==> src/rtl/gelu_pkg.sv <==
// Shared constants and types for the GELU LUT address serializer.
//  DATA_W/ADDR_W/IN_SHIFT : default element, address and quantizer shift widths
//  LUT_MIN_Q/LUT_MAX_Q    : raw Q8.8 range covered by the LUT, [-4.0, 4.0)
//  LUT_CENTRE             : address bias that maps q=0 to the table midpoint
//  q88_t                  : signed Q8.8 element
//  state_t                : serializer FSM state
package gelu_pkg;

  localparam int unsigned DATA_W   = 16;
  localparam int unsigned ADDR_W   = 8;
  localparam int unsigned IN_SHIFT = 3;

  localparam int LUT_MIN_Q  = -1024;
  localparam int LUT_MAX_Q  = 1023;
  localparam int LUT_CENTRE = 128;

  typedef logic signed [DATA_W-1:0] q88_t;

  typedef enum logic {
    ST_IDLE = 1'b0,
    ST_BUSY = 1'b1
  } state_t;

endpackage

==> src/rtl/gelu_quantize.sv <==
// Combinational quantizer: maps a signed Q8.8 element onto the 256-entry LUT
// address space ([-4.0, 4.0), step 1/32) and flags out-of-range inputs.
//  x     : raw signed element
//  addr  : LUT address (0 when under, all-ones when over)
//  over  : x above the LUT range
//  under : x below the LUT range
module gelu_quantize
  import gelu_pkg::*;
#(
  parameter int unsigned DATA_W   = 16,
  parameter int unsigned ADDR_W   = 8,
  parameter int unsigned IN_SHIFT = 3
) (
  input  logic [DATA_W-1:0] x,
  output logic [ADDR_W-1:0] addr,
  output logic              over,
  output logic              under
);

  localparam logic signed [DATA_W-1:0] MIN_X  = DATA_W'(LUT_MIN_Q);
  localparam logic signed [DATA_W-1:0] MAX_X  = DATA_W'(LUT_MAX_Q);
  localparam logic signed [DATA_W-1:0] CENTRE = DATA_W'(LUT_CENTRE);

  logic signed [DATA_W-1:0] xs;
  logic signed [DATA_W-1:0] q;

  always_comb begin
    xs    = $signed(x);
    // Arithmetic shift floors toward -inf, matching the LUT step boundaries.
    q     = xs >>> IN_SHIFT;
    under = (xs < MIN_X);
    over  = (xs > MAX_X);
    addr  = ADDR_W'(q + CENTRE);
    if (under) begin
      addr = '0;
    end else if (over) begin
      addr = '1;
    end
  end

endmodule

==> src/rtl/gelu_addr_serializer.sv <==
// Feeder for the GELU LUT activation stage. Accepts beats of LANES signed Q8.8
// elements over valid/ready and emits one quantized LUT address per cycle,
// with range flags and the raw element carried alongside.
//  clk, rst   : clock, synchronous active-high reset
//  s_valid    : input beat valid
//  s_ready    : input beat accepted when s_valid && s_ready
//  s_data     : packed elements, lane 0 in the low DATA_W bits
//  s_last     : beat ends a vector
//  lut_valid  : address valid (LUT stage in_valid)
//  lut_addr   : LUT address
//  sb_over    : x above range, LUT result replaced by x
//  sb_under   : x below range, LUT result replaced by 0
//  sb_x       : raw element
//  sb_lane    : lane index of the current element
//  sb_last    : final lane of a beat that carried s_last
module gelu_addr_serializer
  import gelu_pkg::*;
#(
  parameter int unsigned LANES    = 4,
  parameter int unsigned DATA_W   = 16,
  parameter int unsigned ADDR_W   = 8,
  parameter int unsigned IN_SHIFT = 3
) (
  input  logic                       clk,
  input  logic                       rst,
  input  logic                       s_valid,
  output logic                       s_ready,
  input  logic [LANES*DATA_W-1:0]    s_data,
  input  logic                       s_last,
  output logic                       lut_valid,
  output logic [ADDR_W-1:0]          lut_addr,
  output logic                       sb_over,
  output logic                       sb_under,
  output logic [DATA_W-1:0]          sb_x,
  output logic [$clog2(LANES)-1:0]   sb_lane,
  output logic                       sb_last
);

  localparam int unsigned CNT_W = $clog2(LANES);
  localparam logic [CNT_W-1:0] LAST_LANE = CNT_W'(LANES - 1);

  state_t            state, state_d;
  logic [CNT_W-1:0]  cnt, cnt_d;
  logic              load;
  logic              ready_c;
  logic              emit;

  logic [DATA_W-1:0] beat_q [LANES];
  logic              beat_last_q;
  logic [DATA_W-1:0] elem;

  logic [ADDR_W-1:0] q_addr;
  logic              q_over;
  logic              q_under;

  logic              valid_q;
  logic [ADDR_W-1:0] addr_q;
  logic              over_q;
  logic              under_q;
  logic [DATA_W-1:0] x_q;
  logic [CNT_W-1:0]  lane_q;
  logic              last_q;

  assign emit = (state == ST_BUSY);
  assign elem = beat_q[cnt];

  gelu_quantize #(
    .DATA_W   (DATA_W),
    .ADDR_W   (ADDR_W),
    .IN_SHIFT (IN_SHIFT)
  ) u_quantize (
    .x     (elem),
    .addr  (q_addr),
    .over  (q_over),
    .under (q_under)
  );

  always_comb begin
    state_d = state;
    cnt_d   = cnt;
    load    = 1'b0;
    ready_c = 1'b0;
    case (state)
      ST_IDLE: begin
        ready_c = 1'b1;
        if (s_valid) begin
          load    = 1'b1;
          cnt_d   = '0;
          state_d = ST_BUSY;
        end
      end
      ST_BUSY: begin
        cnt_d = cnt + CNT_W'(1);
        // Accepting during the last lane keeps the output stream gap-free.
        if (cnt == LAST_LANE) begin
          ready_c = 1'b1;
          if (s_valid) begin
            load  = 1'b1;
            cnt_d = '0;
          end else begin
            state_d = ST_IDLE;
          end
        end
      end
      default: state_d = ST_IDLE;
    endcase
  end

  always_ff @(posedge clk) begin
    if (rst) begin
      state <= ST_IDLE;
      cnt   <= '0;
    end else begin
      state <= state_d;
      cnt   <= cnt_d;
    end
  end

  always_ff @(posedge clk) begin
    if (rst) begin
      for (int unsigned i = 0; i < LANES; i++) begin
        beat_q[i] <= '0;
      end
      beat_last_q <= 1'b0;
    end else if (load) begin
      for (int unsigned i = 0; i < LANES; i++) begin
        beat_q[i] <= s_data[i*DATA_W +: DATA_W];
      end
      beat_last_q <= s_last;
    end
  end

  always_ff @(posedge clk) begin
    if (rst) begin
      valid_q <= 1'b0;
      addr_q  <= '0;
      over_q  <= 1'b0;
      under_q <= 1'b0;
      x_q     <= '0;
      lane_q  <= '0;
      last_q  <= 1'b0;
    end else begin
      valid_q <= emit;
      if (emit) begin
        addr_q  <= q_addr;
        over_q  <= q_over;
        under_q <= q_under;
        x_q     <= elem;
        lane_q  <= cnt;
        last_q  <= beat_last_q && (cnt == LAST_LANE);
      end
    end
  end

  // Outputs are forced low for the whole reset window, not only after the
  // first reset edge, so the downstream stage never sees stale data.
  assign s_ready   = ready_c & ~rst;
  assign lut_valid = valid_q & ~rst;
  assign lut_addr  = rst ? '0 : addr_q;
  assign sb_over   = over_q & ~rst;
  assign sb_under  = under_q & ~rst;
  assign sb_x      = rst ? '0 : x_q;
  assign sb_lane   = rst ? '0 : lane_q;
  assign sb_last   = last_q & ~rst;

endmodule

==> config.mk <==
export PLATFORM = ihp-sg13g2
export DESIGN_NAME = gelu_addr_serializer
export DESIGN_NICKNAME = d
export VERILOG_FILES = /design/src/rtl/gelu_pkg.sv /design/src/rtl/gelu_quantize.sv /design/src/rtl/gelu_addr_serializer.sv
export SDC_FILE = /design/constraint.sdc
export NUM_CORES = 1
export LEC_CHECK = 0
export BUFFER_PORTS_ARGS = -buffer_cell sg13g2_buf_2
export CAP_MARGIN = 40
export CELL_PAD_IN_SITES_DETAIL_PLACEMENT = 1
export CELL_PAD_IN_SITES_GLOBAL_PLACEMENT = 1
export CORE_AREA = 18 18 161 164
export DETAILED_ROUTE_END_ITERATION = 7
export DIE_AREA = 0 0 179 182
export MAX_ROUTING_LAYER = Metal4
export PLACE_DENSITY_LB_ADDON = 0.15
export SLEW_MARGIN = 30
export SYNTH_ARGS = -nofsm -noshare
export SYNTH_HDL_FRONTEND = slang
export SYNTH_SLANG_ARGS = --single-unit
export TNS_END_PERCENT = 5
==> constraint.sdc <==
create_clock -name clk -period 1.5 [get_ports clk]
set_input_delay 0 -clock clk [delete_from_list [all_inputs] [get_ports clk]]
set_output_delay 0 -clock clk [all_outputs]
set_load 0.05 [all_outputs]
-- Yosys cells after proc, flatten, opt, wreduce, memory -nomap -nowiden
Memories as Yosys holds them, arrays and structs flattened. A register that Yosys moved wholly into a read port is not among the register bits.
Index checks and enable logic that the tools add are counted.
- add/sub/neg operators: 2
- magnitude comparators: 2
- equal/unequal tests: 2
- muxes and demuxes: 27
- bitwise logic cells: 11
- reductions and logical operators: 1
- operator list (operator ; count):
    16-bit 2-to-1 mux ; 5
    8-bit 2-to-1 mux ; 3
    16-bit by 11-bit > comparator with 1-bit output, second input constant ; 1
    16-bit by 11-bit less-than comparator with 1-bit output, second input constant ; 1
    2-bit 2-to-1 mux ; 6
    1-bit 2-to-1 mux ; 9
    8-bit adder, second input constant ; 1
    1-bit case mux with 2 select lines ; 3
    1-bit bitwise AND ; 5
    1-bit OR ; 4
    2-bit case mux with 2 select lines ; 1
    2-bit by 1-bit adder with 2-bit output, second input constant ; 1
    2-bit == test, second input constant ; 1
    2-bit inequality test, second input constant ; 1
    1-bit inverter ; 2
    1-bit logical AND ; 1
- register bits: 34
- memory bits (writable): 64
- output and inout bits: 31
- word-level logic and storage cells: 56
- memories kept: 1
- memories (memory ; depth ; width ; rd ports ; clocked after Yosys merged registers in ; write ports ; RTL line ; RTL):
    beat_q ; 4 ; 16 ; 1 ; 1 ; 4 ; gelu_addr_serializer.sv:48 ; logic [DATA_W-1:0] beat_q [LANES];

-- Logic depth before layout (Yosys ltp)
Gate-level depths: netlist of the first run.
- depth after elaboration: 7
- gate-level depth with buffers: 8
- depth with buffers taken out: 4

-- Modules after synthesis
From an unflattened synthesis of the first run, not the netlist that was laid out.
- cells, all modules: 504
- area total of the unflattened synthesis: 8906.9 µm²
- modules (own cells, without submodules) (module ; times used ; cells an instance ; area each (µm²) ; sequential area each (µm²)):
    gelu_addr_serializer ; 1 ; 482 ; 8720.0 ; 4898.9
    gelu_quantize ; 1 ; 22 ; 186.9 ; 0.0

-- Worst setup path after synthesis of the first run
Ideal clock, no wire load.
- path kind: register to register
- start: register with a tool-made name
- end: register addr_q[5]
- arrival: 971 ps
- required time: 1359 ps
- setup slack: 388 ps
- stages on the path, launching flop included: 6
- buffers on the path: 1
- period minus slack after synthesis: 1112 ps
- path through: dfrbpq_1 -> buf_16 -> mux4_1 -> or3_1 -> nor3_2 -> a221oi_1
- RTL lines (element ; RTL line ; RTL):
    end signal: assignment ; gelu_addr_serializer.sv:145 ; addr_q <= q_addr;
    end: declaration ; gelu_addr_serializer.sv:57 ; logic [ADDR_W-1:0] addr_q;

==> results.sh, run 1 <==
export IMPL_via_per_inst=5.392
export IMPL_final_setup_tns_ns=0
export IMPL_synth_largest_area_cell="dfrbpq_1"
export IMPL_synth_seq_cells=100
export IMPL_end_kind="flop"
export IMPL_rows=38
export IMPL_grt_pass1_wl_mm=34.11
export IMPL_synth_warnings=1
export IMPL_clk_pin_slew_ns=0.03
export IMPL_syn_area_per_cell_sq_um=17.42
export IMPL_die_w_microns=179
export IMPL_ir_drop_v=0.003950
export IMPL_failed_checks="max-fanout violations"
export IMPL_coreArea_sq_um=20480
export IMPL_place_inst=713
export IMPL_start_util_pct=42.78
export IMPL_crit_arrival_ns=1.62
export IMPL_swShare_pct=17.51
export IMPL_grt_pass1_vias=4810
export IMPL_slew_headroom_pct=88.90
export IMPL_vias=4373
export IMPL_hold_viol=0
export IMPL_final_cell_mix="buf_2, dfrbpq_1, tiehi, inv_1, o21ai_1"
export IMPL_grt_usage_pct=12.76
export IMPL_period_minus_slack_ns=1.442
export IMPL_drive_above_1_share_pct=15.78
export IMPL_final_cells=811
export IMPL_max_freq_ghz=0.6934
export IMPL_overflow=0
export IMPL_wl_per_cell_microns=26.51
export IMPL_drtIter0Drc=231
export IMPL_die_h_microns=182
export IMPL_synth_cell_types=25
export IMPL_synth_top_area_share_pct=55.92
export IMPL_powerDensity_nw_per_um2=565.0
export IMPL_antenna_found_initial=0
export IMPL_critical_path_required_ns=1.68
export IMPL_netlist_area_sq_um=8760
export IMPL_tap_cells=0
export IMPL_cts_root_buf="buf_8"
export IMPL_rsz0062_at_grt="false"
export IMPL_drv_fanout=1
export IMPL_antenna_left=0
export IMPL_critPathKind="reg2reg"
export IMPL_synth_area_leaders="dfrbpq_1, o21ai_1, mux4_1"
export IMPL_area_delta_synth_final_pct=41.07
export IMPL_critPathLaunchType="flop"
export IMPL_outcome="complete, but fails checks"
export IMPL_grt_max_degree=17
export IMPL_syn_inst=503
export IMPL_layout_cells_most_common="buf_2"
export IMPL_dr_pass1_iters=4
export IMPL_finClkSkew_ns=0.009821
export IMPL_pwr_share_clk_pct=34.8
export IMPL_diodes=0
export IMPL_ios=99
export IMPL_combPwrFrac_pct=9.8
export IMPL_totalWireLength_mm=21.50
export IMPL_maxSlewViolCount=0
export IMPL_hold_path_class="in2reg"
export IMPL_gp_congestion=0.6238
export IMPL_synth_main_ff_cell="dfrbpq_1"
export IMPL_clock_sinks=100
export IMPL_tightestPinTransition_ns=0.2782
export IMPL_cts_tree="built"
export IMPL_cts_buffers_inserted=17
export IMPL_p_seq_share_pct=55.4
export IMPL_die_area_sq_um=32580
export IMPL_netSwitchingPower_uw=1222
export IMPL_timing_reg2reg_setup_slack_ns=0.06
export IMPL_setup_viol=0
export IMPL_drc_errors=0
export IMPL_drv_cap=0
export IMPL_internal_power_uw=5759
export IMPL_htree_levels=4
export IMPL_portBuffers=98
export IMPL_hpwl_mm=15.23
export IMPL_cp_max_fo=8
export IMPL_leakagePower_uw=0.5082
export IMPL_period_share_pct=96.14
export IMPL_ys_seq_area_share_pct=55.92
export IMPL_clk_latency_ns=0.30
export IMPL_nets=869
export IMPL_cts_buffer_depth=2
state kept, by name (all words and copies together), names as in the netlist, named ones only:
register / cells
beat_q: 64
cnt: 2
under_q: 1
last_q: 1
lane_q: 2
valid_q: 1
addr_q: 8
emit: 1
over_q: 1
beat_last_q: 1
x_q: 16
synth_stat cells (2+ instances only):
| cell | number |
|---|---|
| o21ai_1 | 74 |
| buf_2 | 15 |
| a21oi_1 | 27 |
| buf_4 | 2 |
| dfrbpq_1 | 100 |
| mux4_1 | 16 |
| nand3_1 | 67 |
| inv_1 | 75 |
| nor2_1 | 16 |
| buf_1 | 24 |
| a221oi_1 | 8 |
| nand2_1 | 18 |
| nor2b_1 | 48 |
| a21o_1 | 2 |
timing repair:
action	in CTS	in global routing
hold buffers	68	0
gates resized for setup	0	1
setup endpoints to repair	0	8
endpoints found under the hold margin	66	0
setup buffers	0	1
kinds of logic (layout without fill, tap and decap cells):
group	count (synthesis)	count (layout)	share of synthesized area (%)
AOI/OAI and AO/OA	111	111	12.08
xor gates and xnor gates	1	1	0.1657
buffers and inverters	118	327	9.134
DFF	100	100	55.92
muxes	16	16	6.959
other	1	100	0.08285
and+or+nand+nor	156	156	15.66
cell type report:
class / instances / area, sq um
flip-flops and latches: 100 / 4899
multi-input cells: 284 / 3059
inverters: 76 / 415.5
clock buffers: 17 / 749.3
clock inverters: 12 / 65.32
repair buffers: 222 / 2444
tie cells: 100 / 725.8
fillers: 1351 / 8119
worst max-delay path: stages, from the launching register on:
cell and delay [ns]:
dfrbpq_1 0.35, buf_1 0.17, buf_4 0.17, buf_1 0.19
mux4_1 0.28, a21oi_1 0.11, nor2_1 0.06
layer usage:
metal,global-route usage (%),routed length [microns],vias up
Metal1,-,-,2282
Metal2,24.41,12300,2026
Metal3,13.64,9001,65
Metal4,0.01354,199,0
Metal5,-,0,-
metrics by stage:
stage	hold slack [ns]	total power, uW	utilization [%]	worst slack, ns	cell area [sq um]
global route	0.03327	7189	60.35	0.02776	12360
floorplan	0.09883	4260	-	0.3883	9478
CTS	0.01286	6996	60.28	0.06467	12340
finish	0.01594	6982	60.35	0.05791	12360
global placement	0.1658	4435	50.88	0.1381	10420
detailed placement	0.1725	4454	50.88	0.06760	10420
path summary, 6_finish.rpt:
path | start | endpoint | cells past startpoint
worst min register to register | beat_q[2][5]$_SDFFCE_PN0P_ | beat_q[2][5]$_SDFFCE_PN0P_ | 2
worst max-delay path | flop | x_q[0]$_SDFFE_PP0P_ | 6
worst min-delay path | s_valid | emit$_SDFF_PP0_ | 3
worst max register to register | flop | x_q[0]$_SDFFE_PP0P_ | 6
power groups by stage:
stage	clock, uW	sequential (uW)	combinational, uW
4_1_cts	2460	3870	665
5_1_grt	2560	3880	749
6_report	2430	3870	683
3_3_place_gp	0	3900	537
2_1_floorplan	0	3870	394
3_5_place_dp	0	3900	554
Power figures use the tool's default switching activity.
==> run 2, diff against run 1 <==
--- a/config.mk
+++ b/config.mk
@@ -9,11 +9,12 @@
 export CAP_MARGIN = 40
 export CELL_PAD_IN_SITES_DETAIL_PLACEMENT = 1
 export CELL_PAD_IN_SITES_GLOBAL_PLACEMENT = 1
-export CORE_AREA = 18 18 161 164
+export CORE_AREA = 18 18 182 145
 export DETAILED_ROUTE_END_ITERATION = 7
-export DIE_AREA = 0 0 179 182
+export DIE_AREA = 0 0 200 163
 export MAX_ROUTING_LAYER = Metal4
 export PLACE_DENSITY_LB_ADDON = 0.15
+export RECOVER_POWER = 100
 export SLEW_MARGIN = 30
 export SYNTH_ARGS = -nofsm -noshare
 export SYNTH_HDL_FRONTEND = slang
==> run 2 against run 1 <==
Compared with the run above: the run still ends with max-fanout violations unresolved; largest power group unchanged; routed wire length shrank 2.9%; critical path type unchanged; die area is essentially flat; critical path depth is the same; first-iteration DRC count shrank 13%; clock skew shrank 0.0077 ns.
==> results.sh, run 2 (synthesis gave the netlist of run 1 again) <==
export IMPL_cts_buffers_inserted=17
export IMPL_critical_path_required_ns=1.67
export IMPL_failed_checks="max-fanout violations"
export IMPL_largest_reg_flops=64
export IMPL_cts_tree="built"
export IMPL_tap_cells=0
export IMPL_htree_levels=4
export IMPL_antenna_left=0
export IMPL_vias=4233
export IMPL_rsz0062_at_grt="false"
export IMPL_grt_max_degree=17
export IMPL_grt_usage_pct=12.45
export IMPL_die_w_microns=200
export IMPL_hold_path_startpoint="s_valid"
export IMPL_outcome="complete, but fails checks"
export IMPL_maxSlewViolCount=0
export IMPL_place_area_sq_um=10420
export IMPL_gp_congestion=0.6433
export IMPL_wl_per_cell_microns=25.79
export IMPL_drv_cap=0
export IMPL_diodes=0
export IMPL_start_util_pct=42.90
export IMPL_nets=868
export IMPL_hpwl_mm=15.67
export IMPL_finClkSkew_ns=0.002133
export IMPL_regToRegStartpoint="cnt[0]$_SDFFE_PP0P_"
export IMPL_place_inst=715
export IMPL_setup_viol=0
export IMPL_crit_path_start="cnt[0]$_SDFFE_PP0P_"
export IMPL_powerDensity_nw_per_um2=568.0
export IMPL_drtIter0Drc=201
export IMPL_grt_pass1_vias=4831
export IMPL_ios=99
export IMPL_crit_arrival_ns=1.55
export IMPL_metal4_wirelength_microns=215
export IMPL_rows=33
export IMPL_largestRegisters="beat_q (64), x_q (16), addr_q (8)"
export IMPL_drv_fanout=1
export IMPL_cts_buffer_depth=2
export IMPL_antenna_found_initial=0
export IMPL_cts_setup_buffers=0
export IMPL_hold_path_class="in2reg"
export IMPL_max_freq_ghz=0.7244
export IMPL_drive_above_1_share_pct=11.36
export IMPL_period_share_pct=92.04
export IMPL_clk_latency_ns=0.30
export IMPL_grt_pass1_wl_mm=33.06
export IMPL_area_delta_synth_final_pct=39.77
export IMPL_coreArea_sq_um=20420
export IMPL_period_minus_slack_ns=1.381
export IMPL_portBuffers=98
export IMPL_totalWireLength_mm=20.89
export IMPL_critPathKind="reg2reg"
export IMPL_final_cell_mix="dfrbpq_1, tiehi, inv_1, buf_1, o21ai_1"
export IMPL_die_h_microns=163
export IMPL_final_setup_tns_ns=0
export IMPL_clock_sinks=100
export IMPL_overflow=0
export IMPL_final_cells=810
export IMPL_cts_root_buf="buf_8"
export IMPL_die_area_sq_um=32600
export IMPL_wirelength_metal2_mm=10.92
export IMPL_ir_drop_v=0.01446
export IMPL_hold_viol=0
export IMPL_leakagePower_uw=0.5061
export IMPL_utilization_pct=59.97
export IMPL_tightestPinTransition_ns=0.3016
export IMPL_final_cell_area_sq_um=12240
export IMPL_largest_register="beat_q"
export IMPL_fillers=1341
export IMPL_end_kind="flop"
export IMPL_slew_headroom_pct=87.97
export IMPL_power_uw=6954
export IMPL_via_per_inst=5.226
export IMPL_cp_max_fo=8
export IMPL_clk_pin_slew_ns=0.03
export IMPL_metal3_length_mm=9.750
export IMPL_critPathLaunchType="flop"
export IMPL_drc_errors=0
export IMPL_dr_pass1_iters=4
-- run 2: worst paths after layout --
kind,endpoint,slack (ns),cells after the start
worst min-delay path,beat_q[3][14]$_SDFFCE_PN0P_,0.03,4
worst max register to register,beat_q[3][12]$_SDFFCE_PN0P_,0.12,6
worst max-delay path,beat_q[3][12]$_SDFFCE_PN0P_,0.12,6
worst min register to register,beat_q[3][11]$_SDFFCE_PN0P_,0.30,2
-- run 2: metal layers --
metal / share of wire (%) / vias up / global-route usage, %
Metal5: 0 / - / -
Metal1: - / 2274 / -
Metal4: 1.0 / 0 / 0.01367
Metal3: 47 / 41 / 15.12
Metal2: 52 / 1918 / 21.46
-- run 2: stage by stage --
step / hold WS [ns] / setup WS, ns
after floorplan: 0.09883 / 0.3883
after global placement: 0.1649 / 0.1774
after detailed placement: 0.1703 / 0.1283
after CTS: 0.01780 / 0.1047
after global routing: 0.03055 / 0.03446
final: 0.03424 / 0.1195
-- run 2: cell type report --
class	instances	area (sq um)	area share (%)
clock buffer	17	749.3	6.120
clock inverter	12	65.32	0.5335
inverter	76	415.5	3.394
multi-input combinational	284	3054	24.94
sequential	100	4899	40.01
tie	100	725.8	5.928
timing repair buffer	221	2335	19.07
-- run 2: power by group --
| group | internal, uW | switching, uW |
|---|---|---|
| clock network | 1620 | 802 |
| logic | 319 | 341 |
| registers | 3810 | 65.9 |
-- run 2: worst max-delay path: stages (launching register included) --
cell,delay [ns]
dfrbpq_1,0.25
nand2_1,0.10
nand2_1,0.07
a21o_1,0.24
buf_1,0.25
buf_1,0.23
o21ai_1,0.12
-- run 2: repair_timing --
action,in CTS,in global routing
setup endpoints to repair,0,1
hold endpoints to repair,66,0
gates resized for setup,0,1
hold buffers,66,0
